`src/rtl/simon_pkg.sv`:
```
// Shared defaults, data types and state encoding for the SIMON host-side handshake.
package simon_pkg;
    localparam int N_DEF  = 64;
    localparam int M_DEF  = 3;
    localparam int TO_DEF = 255;

    typedef logic [2*N_DEF-1:0]          block_t;
    typedef logic [M_DEF-1:0][N_DEF-1:0] key_t;

    typedef enum logic [3:0] {
        S_IDLE,
        S_KEY_REQ,
        S_KEY_REL,
        S_KEY_WAIT,
        S_DATA_REQ,
        S_DATA_REL,
        S_RUN,
        S_READ,
        S_OUT
    } host_state_e;

    // States in which the block is waiting on the core and the watchdog runs.
    function automatic logic is_core_wait(input host_state_e s);
        return (s != S_IDLE) && (s != S_OUT);
    endfunction
endpackage

```
`src/rtl/simon_wdog.sv`:
```
// Watchdog for waits on the cipher core: counts cycles spent in the current
// wait state and flags expiry on the cycle that would make the count reach TO.
module simon_wdog #(
    parameter int TO = simon_pkg::TO_DEF
) (
    input  logic clk,
    input  logic nR,
    input  logic run,
    input  logic restart,
    output logic expired
);
    localparam logic [7:0] LIMIT = 8'(TO - 1);

    logic [7:0] cnt_q;
    logic [7:0] cnt_d;

    always_comb begin
        cnt_d = cnt_q;
        if (restart || !run) begin
            cnt_d = 8'd0;
        end else begin
            cnt_d = cnt_q + 8'd1;
        end
    end

    always_ff @(posedge clk or negedge nR) begin
        if (!nR) begin
            cnt_q <= 8'd0;
        end else begin
            cnt_q <= cnt_d;
        end
    end

    // cnt_q counts completed cycles in this state; this cycle is number cnt_q+1.
    assign expired = run && (cnt_q == LIMIT);
endmodule

```
`src/rtl/simon_host_if.sv`:
```
// Host-side initiator for the SIMON_128192 core: takes keys and blocks from
// valid/ready streams, sequences the core's four-phase handshake, returns results.
module simon_host_if
    import simon_pkg::*;
#(
    parameter int N  = N_DEF,
    parameter int M  = M_DEF,
    parameter int TO = TO_DEF
) (
    input  logic             clk,
    input  logic             nR,
    input  logic             key_valid,
    input  logic [M*N-1:0]   key_in,
    output logic             key_ready,
    input  logic             blk_valid,
    input  logic [2*N-1:0]   blk_in,
    input  logic             blk_mode,
    output logic             blk_ready,
    output logic             res_valid,
    output logic [2*N-1:0]   res_data,
    output logic             res_mode,
    input  logic             res_ready,
    output logic             err,
    input  logic             err_clr,
    output logic             newKey,
    output logic             newData,
    output logic             enc_dec,
    output logic             readData,
    output logic [M*N-1:0]   key,
    output logic [2*N-1:0]   plain,
    input  logic             ldKey,
    input  logic             ldData,
    input  logic             doneKey,
    input  logic             doneData,
    input  logic [2*N-1:0]   cipher
);
    host_state_e    state_q, state_d;
    logic [M*N-1:0] key_q, key_d;
    logic [2*N-1:0] plain_q, plain_d;
    logic [2*N-1:0] res_data_q, res_data_d;
    logic           enc_dec_q, enc_dec_d;
    logic           new_key_q, new_key_d;
    logic           new_data_q, new_data_d;
    logic           read_data_q, read_data_d;
    logic           res_valid_q, res_valid_d;
    logic           res_mode_q, res_mode_d;
    logic           err_q, err_d;
    logic           key_loaded_q, key_loaded_d;
    logic           key_ready_q, key_ready_d;
    logic           blk_ready_q, blk_ready_d;
    logic           wd_run, wd_restart, wd_expired;

    simon_wdog #(.TO(TO)) u_wdog (
        .clk     (clk),
        .nR      (nR),
        .run     (wd_run),
        .restart (wd_restart),
        .expired (wd_expired)
    );

    assign wd_run     = is_core_wait(state_q);
    assign wd_restart = (state_d != state_q);

    always_comb begin
        state_d      = state_q;
        key_d        = key_q;
        plain_d      = plain_q;
        res_data_d   = res_data_q;
        enc_dec_d    = enc_dec_q;
        new_key_d    = new_key_q;
        new_data_d   = new_data_q;
        read_data_d  = read_data_q;
        res_valid_d  = res_valid_q;
        res_mode_d   = res_mode_q;
        err_d        = err_q;
        key_loaded_d = key_loaded_q;

        case (state_q)
            S_IDLE: begin
                // key_ready_q already implies IDLE and no error; keys win over blocks.
                if (key_valid && key_ready_q) begin
                    key_d        = key_in;
                    key_loaded_d = 1'b0;
                    new_key_d    = 1'b1;
                    state_d      = S_KEY_REQ;
                end else if (blk_valid && blk_ready_q) begin
                    plain_d    = blk_in;
                    enc_dec_d  = blk_mode;
                    new_data_d = 1'b1;
                    state_d    = S_DATA_REQ;
                end
            end
            S_KEY_REQ: if (ldKey) begin
                new_key_d = 1'b0;
                state_d   = S_KEY_REL;
            end
            S_KEY_REL: if (!ldKey) state_d = S_KEY_WAIT;
            S_KEY_WAIT: if (doneKey) begin
                key_loaded_d = 1'b1;
                state_d      = S_IDLE;
            end
            S_DATA_REQ: if (ldData) begin
                new_data_d = 1'b0;
                state_d    = S_DATA_REL;
            end
            S_DATA_REL: if (!ldData) state_d = S_RUN;
            S_RUN: if (doneData) begin
                res_data_d  = cipher;
                res_mode_d  = enc_dec_q;
                read_data_d = 1'b1;
                state_d     = S_READ;
            end
            S_READ: if (!doneData) begin
                read_data_d = 1'b0;
                res_valid_d = 1'b1;
                state_d     = S_OUT;
            end
            S_OUT: if (res_ready) begin
                res_valid_d = 1'b0;
                state_d     = S_IDLE;
            end
            default: state_d = S_IDLE;
        endcase

        if (err_clr) err_d = 1'b0;

        // A timeout overrides both the state step and a coincident err_clr.
        if (wd_expired) begin
            err_d        = 1'b1;
            new_key_d    = 1'b0;
            new_data_d   = 1'b0;
            read_data_d  = 1'b0;
            key_loaded_d = 1'b0;
            state_d      = S_IDLE;
        end

        key_ready_d = (state_d == S_IDLE) && !err_d;
        blk_ready_d = (state_d == S_IDLE) && key_loaded_d && !key_valid && !err_d;
    end

    always_ff @(posedge clk or negedge nR) begin
        if (!nR) begin
            state_q      <= S_IDLE;
            key_q        <= '0;
            plain_q      <= '0;
            res_data_q   <= '0;
            enc_dec_q    <= 1'b0;
            new_key_q    <= 1'b0;
            new_data_q   <= 1'b0;
            read_data_q  <= 1'b0;
            res_valid_q  <= 1'b0;
            res_mode_q   <= 1'b0;
            err_q        <= 1'b0;
            key_loaded_q <= 1'b0;
            key_ready_q  <= 1'b0;
            blk_ready_q  <= 1'b0;
        end else begin
            state_q      <= state_d;
            key_q        <= key_d;
            plain_q      <= plain_d;
            res_data_q   <= res_data_d;
            enc_dec_q    <= enc_dec_d;
            new_key_q    <= new_key_d;
            new_data_q   <= new_data_d;
            read_data_q  <= read_data_d;
            res_valid_q  <= res_valid_d;
            res_mode_q   <= res_mode_d;
            err_q        <= err_d;
            key_loaded_q <= key_loaded_d;
            key_ready_q  <= key_ready_d;
            blk_ready_q  <= blk_ready_d;
        end
    end

    assign key_ready = key_ready_q;
    assign blk_ready = blk_ready_q;
    assign res_valid = res_valid_q;
    assign res_data  = res_data_q;
    assign res_mode  = res_mode_q;
    assign err       = err_q;
    assign newKey    = new_key_q;
    assign newData   = new_data_q;
    assign enc_dec   = enc_dec_q;
    assign readData  = read_data_q;
    assign key       = key_q;
    assign plain     = plain_q;
endmodule

```
`config.mk`:
```
export PLATFORM = asap7
export DESIGN_NAME = simon_host_if
export DESIGN_NICKNAME = d
export VERILOG_FILES = /design/src/rtl/simon_pkg.sv /design/src/rtl/simon_wdog.sv /design/src/rtl/simon_host_if.sv
export SDC_FILE = /design/constraint.sdc
export NUM_CORES = 1
export LEC_CHECK = 0
export BUFFER_PORTS_ARGS = -buffer_cell BUFx3_ASAP7_75t_R
export CORE_ASPECT_RATIO = 1.4
export CORE_UTILIZATION = 35
export CORNER = BC
export DETAILED_ROUTE_END_ITERATION = 6
export GPL_TIMING_DRIVEN = 0
export PLACE_DENSITY_LB_ADDON = 0.15
export SYNTH_ARGS = -nofsm -noshare
export SYNTH_HDL_FRONTEND = slang
export SYNTH_HIERARCHICAL = 1
export SYNTH_MINIMUM_KEEP_SIZE = 0
export SYNTH_SLANG_ARGS = --single-unit
```
`constraint.sdc`:
```
# times in ps, capacitances in fF
create_clock -name clk -period 284 [get_ports clk]
set_input_delay 56.8 -clock clk [delete_from_list [all_inputs] [get_ports clk]]
set_output_delay 56.8 -clock clk [all_outputs]
set_load 1 [all_outputs]
```
`asap7_excerpts/config.mk`:
```
# Excerpt of asap7/config.mk
# The design's config.mk overrides what is set with ?=.
export DONT_USE_CELLS          = *x1p*_ASAP7* *xp*_ASAP7*
export DONT_USE_CELLS          += SDF* ICG*
export IO_PLACER_H             ?= M4
export IO_PLACER_V             ?= M5
export MIN_ROUTING_LAYER       ?= M2
export MIN_CLK_ROUTING_LAYER   ?= M4
export MAX_ROUTING_LAYER       ?= M7
```
`asap7_excerpts/tech.lef`:
```
# Excerpt of asap7/lef/asap7_tech_1x_201209.lef
LAYER M2
  TYPE ROUTING ;
  DIRECTION HORIZONTAL ;
  WIDTH 0.018 ;
  PITCH 0.045 0.036 ;
END M2
LAYER M3
  TYPE ROUTING ;
  DIRECTION VERTICAL ;
  PITCH 0.036 ;
  WIDTH 0.018 ;
END M3
LAYER M4
  TYPE ROUTING ;
  DIRECTION HORIZONTAL ;
  PITCH 0.048 ;
  WIDTH 0.024 ;
END M4
LAYER M5
  TYPE ROUTING ;
  DIRECTION VERTICAL ;
  PITCH 0.048 ;
  WIDTH 0.024 ;
END M5
LAYER M6
  TYPE ROUTING ;
  DIRECTION HORIZONTAL ;
  PITCH 0.064 ;
  WIDTH 0.032 ;
END M6
LAYER M7
  TYPE ROUTING ;
  DIRECTION VERTICAL ;
  PITCH 0.064 ;
  WIDTH 0.032 ;
  TYPE ROUTING ;
  DIRECTION VERTICAL ;
END M7
# Excerpt of asap7/lef/asap7sc7p5t_28_R_1x_220121a.lef
SITE asap7sc7p5t
  CLASS CORE ;
  SIZE 0.054 BY 0.270 ;
END asap7sc7p5t
```
`asap7_excerpts/setRC.tcl`:
```
# Excerpt of asap7/setRC.tcl
# Resistance in kohm and capacitance in fF, per um of wire. Final timing uses extracted values instead.
set_layer_rc -layer M2 -resistance 4.62311E-02 -capacitance 1.84542E-01
set_layer_rc -layer M3 -resistance 3.63251E-02 -capacitance 1.53955E-01
set_layer_rc -layer M4 -resistance 2.03083E-02 -capacitance 1.89434E-01
set_layer_rc -layer M5 -resistance 1.93005E-02 -capacitance 1.71593E-01
set_layer_rc -layer M6 -resistance 1.18619E-02 -capacitance 1.76146E-01
set_layer_rc -layer M7 -resistance 1.25311E-02 -capacitance 1.47030E-01
set_wire_rc -signal -resistance 3.23151E-02 -capacitance 1.73323E-01
set_wire_rc -clock -resistance 5.13971E-02 -capacitance 1.44549E-01
```
`asap7_excerpts/cells.lib`:
```
/* Excerpt of the cell library that the flow read, with its values unchanged. Cells: for some kinds
   of gate, the type with the most instances after synthesis of run 1. It also covers part of the
   worst setup path after synthesis of run 1. Delay tables are given for some arcs of that path.
   Where several tables fit an arc's edges, the slowest sets its delay; tables that set no delay on
   this path are left out. The other tables are samples, cut to their first index points. All files
   have the units and conditions of the first. Other cells, attributes and tables are omitted. */
/* asap7/lib/NLDM/asap7sc7p5t_AO_RVT_FF_nldm_211120.lib.gz */
library (asap7sc7p5t_AO_RVT_FF_nldm_211120) {
  delay_model : table_lookup;
  capacitive_load_unit (1,ff);
  leakage_power_unit : "1pW";
  time_unit : "1ps";
  voltage_unit : "1V";
  nom_temperature : 0;
  nom_voltage : 0.77;
  operating_conditions (PVT_0P77V_0C) {
    process : 1;
    temperature : 0;
    voltage : 0.77;
  }
  power_lut_template (power_template_7x7_x1) {
    variable_1 : input_transition_time;
    variable_2 : total_output_net_capacitance;
  }
  cell (AO21x1_ASAP7_75t_R) {
    area : 0.08748;
    leakage_power () {
      value : 82.0151;
    }
    pin (Y) {
      direction : output;
      function : "(A1 * A2) + (B)";
      internal_power () {
        related_pin : "B";
        when : "(!A1 * !A2)";
        rise_power (power_template_7x7_x1) {
          index_1 ("5, 10");
          index_2 ("0.72, 1.44");
          values ( \
            "0.124563, 0.130423", \
            "0.118582, 0.123404" \
          );
        }
      }
    }
    pin (A1) {
      direction : input;
      capacitance : 0.620008;
    }
    pin (A2) {
      direction : input;
      capacitance : 0.634173;
    }
    pin (B) {
      direction : input;
      capacitance : 0.634463;
    }
  }
}
/* asap7/lib/NLDM/asap7sc7p5t_INVBUF_RVT_FF_nldm_220122.lib.gz */
library (asap7sc7p5t_INVBUF_RVT_FF_nldm_211120) {
  cell (INVx1_ASAP7_75t_R) {
    area : 0.04374;
    leakage_power () {
      value : 32.6162;
    }
    pin (Y) {
      direction : output;
      function : "!A";
    }
    pin (A) {
      direction : input;
      capacitance : 0.683716;
    }
  }
}
/* asap7/lib/NLDM/asap7sc7p5t_OA_RVT_FF_nldm_211120.lib.gz */
library (asap7sc7p5t_OA_RVT_FF_nldm_211120) {
  lu_table_template (delay_template_7x7_x1) {
    variable_1 : input_net_transition;
    variable_2 : total_output_net_capacitance;
  }
  cell (OAI22x1_ASAP7_75t_R) {
    area : 0.1458;
    pin (Y) {
      direction : output;
      function : "(!A1 * !A2) + (!B1 * !B2)";
      timing () {
        related_pin : "B1";
        timing_sense : negative_unate;
        timing_type : combinational;
        when : "(A1 * !A2 * !B2)";
        cell_fall (delay_template_7x7_x1) {
          index_1 ("5, 10, 20, 40, 80, 160, 320");
          index_2 ("0.72, 1.44, 2.88, 5.76, 11.52, 23.04, 46.08");
          values ( \
            "7.47174, 8.94624, 11.8601, 17.6394, 29.1255, 52.0381, 97.8716", \
            "8.48095, 9.97192, 12.9081, 18.6677, 30.1556, 53.1165, 98.9349", \
            "10.0124, 11.6986, 14.8424, 20.7056, 32.1841, 55.15, 100.997", \
            "12.1922, 14.174, 17.8559, 24.3908, 36.2996, 59.2779, 104.903", \
            "14.8489, 17.4748, 21.9549, 29.8162, 43.4295, 67.378, 113.186", \
            "17.8819, 21.2531, 27.2686, 37.2791, 53.8069, 81.3138, 129.277", \
            "20.5839, 25.2241, 33.0636, 46.0633, 67.5575, 101.316, 156.404" \
          );
        }
      }
    }
    pin (A1) {
      direction : input;
      capacitance : 1.19764;
    }
    pin (A2) {
      direction : input;
      capacitance : 1.33519;
    }
    pin (B1) {
      direction : input;
      capacitance : 1.10439;
    }
    pin (B2) {
      direction : input;
      capacitance : 1.24926;
    }
  }
}
/* asap7/lib/NLDM/asap7sc7p5t_SEQ_RVT_FF_nldm_220123.lib */
library (asap7sc7p5t_SEQ_RVT_FF_nldm_220123) {
  lu_table_template (delay_template_7x7) {
    variable_1 : input_net_transition;
    variable_2 : total_output_net_capacitance;
  }
  power_lut_template (passive_power_template_7x1) {
    variable_1 : input_transition_time;
  }
  cell (DFFASRHQNx1_ASAP7_75t_R) {
    area : 0.37908;
    leakage_power () {
      value : 190.671;
    }
    pin (QN) {
      direction : output;
      function : "IQN";
      timing () {
        related_pin : "CLK";
        timing_sense : non_unate;
        timing_type : rising_edge;
        cell_rise (delay_template_7x7) {
          index_1 ("5, 10, 20, 40, 80, 160, 320");
          index_2 ("0.72, 1.44, 2.88, 5.76, 11.52, 23.04, 46.08");
          values ( \
            "36.9439, 40.4758, 46.3054, 55.9834, 72.4464, 103.23, 163.707", \
            "38.459, 42.001, 47.8334, 57.5094, 74.0094, 104.727, 165.441", \
            "41.1668, 44.7092, 50.5411, 60.2201, 76.7139, 107.432, 168.159", \
            "45.1073, 48.6359, 54.4694, 64.1477, 80.6348, 111.372, 172.001", \
            "50.24, 53.786, 59.6159, 69.2883, 85.7843, 116.456, 177.253", \
            "56.9003, 60.432, 66.263, 75.9417, 92.3965, 123.158, 183.723", \
            "64.9872, 68.507, 74.3301, 83.9773, 100.474, 131.281, 191.669" \
          );
        }
      }
    }
    pin (CLK) {
      direction : input;
      capacitance : 0.503152;
      internal_power () {
        when : "(!D * !RESETN * !SETN * !QN)";
        rise_power (passive_power_template_7x1) {
          index_1 ("5, 10, 20");
          values ( \
            "0.3345, 0.32966, 0.324972" \
          );
        }
      }
    }
    pin (D) {
      direction : input;
      capacitance : 0.623429;
    }
    pin (RESETN) {
      direction : input;
      capacitance : 0.802909;
    }
    pin (SETN) {
      direction : input;
      capacitance : 1.16446;
    }
    ff (IQN,IQNN) {
      clear : "!SETN";
      clocked_on : "CLK";
      next_state : "!D";
      preset : "!RESETN";
    }
  }
}
```
# Cells and area after synthesis of run 1, for the excerpt's cell types
synth_cell_usage:
  columns: ["lib_cell", "n", "area_um2"]
  rows:
  - ["INVx1", 472, 20.645]
  - ["DFFASRHQNx1", 470, 178.168]
  - ["AO21x1", 455, 39.803]
  - ["OAI22x1", 1, 0.146]
  - ["other types (30)", 646, 56.352]
  - ["all cells", 2044, 295.114]

# Worst setup path after synthesis of run 1, arc by arc
# Ideal clock, no wire load.
synth_launch:
  path_type: "reg-to-reg"
  launch_clock_arrival_ps: 0.0
synth_arcs:
  columns: ["lib_cell", "pins", "edges", "input_slew_ps", "fanout", "load_fF", "cell_delay_ps", "out_arrival_ps"]
  rows:
  - ["DFFASRHQNx1", "CLK to QN", "rise to rise", 0.0, 3, 1.89, 40.8, 40.8]
  - ["BUFx2", "A to Y", "rise to rise", 21.3, 10, 7.60, 26.2, 67.0]
  - ["AND3x1", "C to Y", "rise to rise", 25.5, 2, 1.33, 21.7, 88.7]
  - ["INVx1", "A to Y", "rise to fall", 12.9, 4, 2.54, 11.4, 100.1]
  - ["INVx1", "A to Y", "fall to rise", 15.2, 1, 1.35, 9.9, 110.0]
  - ["NOR3x1", "B to Y", "rise to fall", 12.2, 1, 0.58, 10.0, 120.0]
  - ["BUFx2", "A to Y", "fall to fall", 12.2, 7, 6.10, 22.1, 142.1]
  - ["INVx1", "A to Y", "fall to rise", 18.1, 6, 3.96, 18.3, 160.4]
  - ["AND2x2", "A to Y", "rise to rise", 26.9, 2, 1.73, 18.8, 179.2]
  - ["OAI22x1", "B1 to Y", "rise to fall", 9.6, 1, 0.61, 8.2, 187.3]
  - ["OR4x1", "B to Y", "fall to fall", 12.7, 1, 0.68, 25.1, 212.5]
  - ["INVx1", "A to Y", "fall to rise", 9.7, 3, 1.80, 9.6, 222.1]
  - ["AND2x2", "B to Y", "rise to rise", 13.2, 6, 3.62, 20.5, 242.6]
  - ["AND3x2", "A to Y", "rise to rise", 14.9, 1, 0.62, 20.8, 263.4]
synth_path_end:
  arrival_time_ps: 263.4
  t_required_ps: 269.2
  slack_ps: 5.9

==> results of run 1 <==
power groups by stage:
stage | Combinational (mW) | Sequential, mW | Clock (mW)
3_5_place_dp | 4.88 | 4.02 | 0
3_3_place_gp | 4.85 | 4.05 | 0
2_1_floorplan | 2.62 | 3.98 | 0
6_report | 5.05 | 3.97 | 1.81
4_1_cts | 5.03 | 3.97 | 1.84
5_1_grt | 5.29 | 4.00 | 1.91
state kept, by name (all words and copies together) (netlist names):
| register | cells |
|---|---|
| u_wdog/cnt_q | 8 |
| res_data | 128 |
| blk_ready | 1 |
| key_loaded_q | 1 |
| newKey | 1 |
| plain | 128 |
| res_valid | 1 |
| state_q | 4 |
| key | 192 |
| newData | 1 |
| readData | 1 |
| err | 1 |
| key_ready | 1 |
| enc_dec | 1 |
| res_mode | 1 |
worst reg2reg max path, stage by stage (launching register included):
cell and delay (ps):
DFFASRHQNx1 48, OR3x1 27, OR5x1 37, NOR3x1 13
BUFx6f 18, AO21x2 18, XNOR2x2 26, OR4x1 23
INVx1 12, AND2x4 19, OA211x2 20
per-layer routing:
metal  share of wire, %  wire (um)  vias up  GRT usage (%)
M5                  6.0        576        2           4.11
M2                   33       3190    13500           24.9
M7                    0          0        -              0
M6                    0          0        0              0
M4                   18       1750      453           7.73
M3                   43       4120     2077           21.1
M1                    -          -     9374              -
cell families (layout without fill, tap and decap cells):
logic type / count (synthesis) / count (layout) / synth area share [%]
AOI/OAI and AO/OA: 475 / 475 / 14.3
DFF: 470 / 470 / 60.4
xor gates and xnor gates: 5 / 5 / 0.277
and+or+nand+nor: 498 / 498 / 15.0
buffers and inverters: 594 / 1956 / 10.1
other: 2 / 470 / 0.0296
final cells by class:
type,count,area (sq um),share of cell area (%)
flip-flops and latches,470,178,40.1
clock inverters,6,0.539,0.121
multi-input cells,978,87.2,19.6
repair buffers,1321,111,25.0
tie cells,470,20.6,4.63
clock buffers,35,9.42,2.12
plain buffers,121,9.30,2.09
inverters,473,20.7,4.67
well taps,252,7.35,1.65
through the flow:
step / utilization, % / hold WS, ps / setup TNS, ps / area, sq um
after floorplan: - / 38.1 / 0 / 316
after global routing: 53.4 / 0.0663 / -0.00103 / 444
after global placement: 48.4 / 39.8 / -80776 / 403
final: 53.4 / 4.00 / 0 / 444
after detailed placement: 48.6 / 40.4 / -91.1 / 404
after CTS: 52.8 / 0 / 0 / 439
worst paths after layout:
check | to | depth (start not counted) | start | slack (ps)
setup / recovery | u_wdog/cnt_q[6] | 10 | u_wdog/cnt_q[4] | 9
setup reg to reg | u_wdog/cnt_q[6] | 10 | u_wdog/cnt_q[4] | 9
min in group asynchronous | plain[101] | 3 | nR | 15
hold / removal | res_data[123] | 3 | cipher[123] | 4
hold reg to reg | res_valid | 1 | res_valid | 40
max in group asynchronous | key[41] | 6 | nR | 17
cells in the final DEF, fill, tap and decap left out, drive strengths merged:
master | Yosys | final
INV | 473 | 479
NOR2 | 2 | 2
OA211 | 4 | 4
XOR2 | 3 | 3
AND4 | 3 | 3
AND2 | 325 | 325
NOR3 | 1 | 1
BUF | 121 | 1477
AOI21 | 2 | 2
DFFASRHQN | 470 | 470
OAI22 | 1 | 1
OR4 | 4 | 4
XNOR2 | 2 | 2
AND5 | 2 | 2
OR2 | 3 | 3
OAI21 | 4 | 4
TIEHI | 2 | 470
OR5 | 5 | 5
OR3 | 6 | 6
NAND3 | 1 | 1
AO21 | 455 | 455
NAND2 | 6 | 6
AO32 | 1 | 1
AOI211 | 1 | 1
AND3 | 140 | 140
OA21 | 7 | 7
timing repair:
item	CTS	global route
setup endpoints to repair	6	6
hold buffers	335	63
pin swaps	1	1
gates resized for setup	6	7
hold endpoints to repair	365	63
setup buffers	3	1
==> impl_metrics.tcl, run 1 <==
set metrics [dict create \
    grt_max_degree 125 \
    die_area_sq_um 965 \
    fin_crit_sh_pct 96.7 \
    violations "max-slew violations" \
    antenna_cells 0 \
    fin_skew_ps 7.68 \
    maxSlewViolCount 115 \
    drive_gt1_share_pct 47.4 \
    clk_latency_ps 74 \
    clkPwrFrac_pct 16.7 \
    cpMaxStageDelayCell "DFFASRHQNx1" \
    p_int_mw 7.30 \
    dp.cells 3682 \
    tightest_slew_ps 355 \
    htreeDepth 1 \
    dieHeight_um 36.4 \
    ys_ff_latch 470 \
    slowest_delay_ps 48 \
    drc 0 \
    ios 916 \
    worstPathRequired_ps 342 \
    synth_common_cells "INVx1, DFFASRHQNx1, AO21x1" \
    power_leakage_nw 232 \
    cp_cell_sequence "OR3x1, OR5x1, NOR3x1, BUFx6f, AO21x2, XNOR2x2, OR4x1, INVx1, AND2x4, OA211x2" \
    cts_tree "built" \
    p_per_area_nw_per_um2 24400 \
    cts_buffer_depth 3 \
    grt_pass1_vias 23900 \
    num_rows 126 \
    worst_slack_ps 9.38 \
    vias 25500 \
    grt.total_usage_pct 11.6 \
    ys.flop_type "DFFASRHQNx1" \
    numClockSinks 470 \
    drtIter0Drc 428 \
    syn_avg_cell_area_sq_um 0.144 \
    setup_viol 0 \
    syn_area_sq_um 295 \
    gp_congestion 0.605 \
    grt_pass1_wl_um 14000 \
    seqPwrFrac_pct 36.6 \
    synthToLayoutAreaGrowth_pct 50.6 \
    yosys.area.top_type_share_pct 60.4 \
    dr.pass1.iters 4 \
    netlist_instances 2044 \
    dp_hpwl_um 7720 \
    status "finished, violations left" \
    ant_nets 0 \
    wl_um 9640 \
    avgRoutedWirePerCell_um 2.34 \
    yosys_warnings 33 \
    max_freq_mhz 3640 \
    ys_seq_area_share_pct 60.4 \
    cap_violations 0 \
    die_w_um 26.5 \
    nets 4318 \
    fillers 4308 \
    yosysTopAreaCell "DFFASRHQNx1" \
    cts-buffers-inserted 24 \
    dp_slack_ps -17.6 \
    yosysMostFrequentCell "INVx1" \
    cp.arrival_ps 333 \
    synth_cell_types 34 \
    power_mw 10.8 \
    port_buffers 915 \
    start_util_pct 35.5 \
    relSlewSlack_pct -11.0 \
    vias_per_cell 6.17 \
    combPwrFrac_pct 46.6 \
    vdd_drop_max_v 0.00661 \
    clk_pin_slew_worst_paths_ps 17 \
    synth.area.top_cells "DFFASRHQNx1, AO21x1, AND2x2" \
    cp-start-kind "flip-flop" \
    hold_viol_final 0 \
    end_kind "flip-flop" \
    async_reset_ff_share_pct 100 \
    core_area_sq_um 832 \
    grt_overflow 0 \
    root_buffer "BUFx8" \
    crit_buf_inv 2 \
    hp-class "in2reg" \
    crit_type "reg2reg" \
    cp_max_fo 7 \
    post-route-min-period_ps 275 \
    p_switching_mw 3.52 \
    final_cell_count_no_fill 4126 \
    switching_share_pct 32.5 \
    critPathTopFamily "simple AND/OR/NAND/NOR gates" \
]
Power figures use the tool's default switching activity.
==> run 2, diff against run 1 <==
==> constraint.sdc (replaced) <==
# times in ps, capacitances in fF
create_clock -name clk -period 310 [get_ports clk]
set_input_delay 62 -clock clk [delete_from_list [all_inputs] [get_ports clk]]
set_output_delay 62 -clock clk [all_outputs]
set_load 1 [all_outputs]
==> impl_metrics.tcl, run 2 (synthesis gave the netlist of run 1 again) <==
set metrics [dict create \
    grt_pass1_wl_um 13600 \
    htreeDepth 1 \
    vias_per_cell 6.35 \
    grt_max_degree 125 \
    synthToLayoutAreaGrowth_pct 42.2 \
    holdPathStages 3 \
    crit_buf_inv 2 \
    critPathTopFamily "simple AND/OR/NAND/NOR gates" \
    fillers 4376 \
    dr.pass1.iters 4 \
    avgRoutedWirePerCell_um 2.51 \
    cpMaxStageDelayCell "DFFASRHQNx1" \
    rr_startpoint "u_wdog/cnt_q[5]" \
    cap_violations 0 \
    start_util_pct 35.5 \
    grt_overflow 0 \
    cts_buffer_depth 3 \
    violations "max-slew violations" \
    fin_crit_sh_pct 97.0 \
    cp_max_fo 7 \
    vdd_drop_max_v 0.00606 \
    cp.arrival_ps 359 \
    antenna_cells 0 \
    reg2reg_depth 10 \
    rrSetupSlack_ps 9 \
    cp_cell_sequence "OR3x1, OR5x1, NOR3x1, BUFx2, AO21x1, XNOR2x2, OR4x1, INVx1, AND2x2, OA211x2" \
    combPwrFrac_pct 45.9 \
    grt_setup_unrepaired "false" \
    wl_um 9510 \
    ant_nets 0 \
    port_buffers 915 \
    cts_tree "built" \
    post-route-min-period_ps 301 \
    dieHeight_um 36.4 \
    clkPwrFrac_pct 17.0 \
    grt.total_usage_pct 11.4 \
    slowest_delay_ps 51 \
    postLayoutCoreUtil_pct 50.4 \
    multi_input_area_sq_um 87.1 \
    max_freq_mhz 3320 \
    fin_skew_ps 7.60 \
    cts_setup_buffers 0 \
    ios 916 \
    end_kind "flip-flop" \
    vias 24100 \
    final_cell_count_no_fill 3789 \
    hold_viol_final 0 \
    setup_viol 0 \
    whs_endpoint "plain[127]" \
    switching_share_pct 32.5 \
    final_cell_mix "BUFx3, INVx1, DFFASRHQNx1, TIEHIx1, AO21x1" \
    core_area_sq_um 832 \
    dp_hpwl_um 7720 \
    tightest_slew_ps 364 \
    seq_area_sq_um 178 \
    p_per_area_nw_per_um2 23300 \
    seqPwrFrac_pct 37.1 \
    die_w_um 26.5 \
    min_from "blk_in[127]" \
    root_buffer "BUFx8" \
    p_int_mw 6.60 \
    grt_pass1_vias 22400 \
    crit_type "reg2reg" \
    cp-start-kind "flip-flop" \
    die_area_sq_um 965 \
    drtIter0Drc 398 \
    maxSlewViolCount 90 \
    num_rows 126 \
    drc 0 \
    clk_pin_slew_worst_paths_ps 16 \
    power_leakage_nw 216 \
    gp_congestion 0.605 \
    worstPathRequired_ps 368 \
    largest_reg_flops 192 \
    r2r-end "u_wdog/cnt_q[6]" \
    dp.cells 3682 \
    power_mw 9.79 \
    final_common_cell "BUFx3" \
    hp-class "in2reg" \
    nets 3981 \
    numClockSinks 470 \
    relSlewSlack_pct -13.9 \
    cts-buffers-inserted 24 \
    drive_gt1_share_pct 42.3 \
    p_switching_mw 3.18 \
    clk_latency_ps 74 \
    status "finished, violations left" \
]
==> run 2: cell count changes in the layout (fill, tap and decap cells not counted), sizes merged <==
cell	delta
BUF	-337
==> run 2: metal layers <==
metal  vias up  wire (um)  global-route usage (%)
M1        8700          -                       -
M4         519       1840                    8.86
M6           0          1                       0
M3        2036       3860                    19.9
M7           -          0                       0
M2       12800       3090                    23.7
M5          22        724                    4.88
==> run 2: per-stage QoR <==
| stage | area (sq um) | worst slack [ps] | setup TNS [ps] | hold slack [ps] |
|---|---|---|---|---|
| floorplan | 316 | 31.9 | 0 | 38.1 |
| global placement | 403 | -192 | -70911 | 39.8 |
| detailed placement | 404 | 8.43 | 0 | 40.4 |
| CTS | 419 | 3.39 | 0 | 0.00119 |
| global route | 420 | 2.19 | 0 | 0.0959 |
| finish | 420 | 9.15 | 0 | 4.96 |
==> run 2: layout make-up <==
type | count | area share, %
Buffer | 121 | 2.16
Multi-Input combinational cell | 978 | 20.8
Inverter | 473 | 4.94
Tap cell | 252 | 1.75
Tie cell | 470 | 4.90
Clock inverter | 6 | 0.129
Timing Repair Buffer | 984 | 20.7
Sequential cell | 470 | 42.5
Clock buffer | 35 | 2.24
==> run 2: how the worst max path moves through the flow <==
stage,startpoint,end,cells after the start
4_1_cts,state_q[2],u_wdog/cnt_q[6],13
2_1_floorplan,state_q[2],u_wdog/cnt_q[7],13
3_3_place_gp,nR,key[49],1
6_report,u_wdog/cnt_q[5],u_wdog/cnt_q[6],10
5_1_grt,u_wdog/cnt_q[5],u_wdog/cnt_q[6],10
3_5_place_dp,state_q[2],u_wdog/cnt_q[7],13
==> run 2: power groups by stage <==
| stage | clock network, mW | registers [mW] | logic, mW |
|---|---|---|---|
| 5_1_grt | 1.75 | 3.67 | 4.71 |
| 2_1_floorplan | 0 | 3.65 | 2.40 |
| 4_1_cts | 1.69 | 3.63 | 4.52 |
| 3_5_place_dp | 0 | 3.68 | 4.47 |
| 3_3_place_gp | 0 | 3.71 | 4.44 |
| 6_report | 1.66 | 3.63 | 4.49 |
==> run 2: timing repair <==
item,CTS,global route
setup endpoints to repair,0,6
hold endpoints to repair,79,1
hold buffers,63,1
resized for setup,0,2
==> run 2: worst reg2reg max path, stage delays in order (launching register included) <==
cell,delay (ps)
DFFASRHQNx1,51
OR3x1,33
OR5x1,38
NOR3x1,11
BUFx2,25
AO21x1,24
XNOR2x2,28
OR4x1,23
INVx1,10
AND2x2,22
OA211x2,21
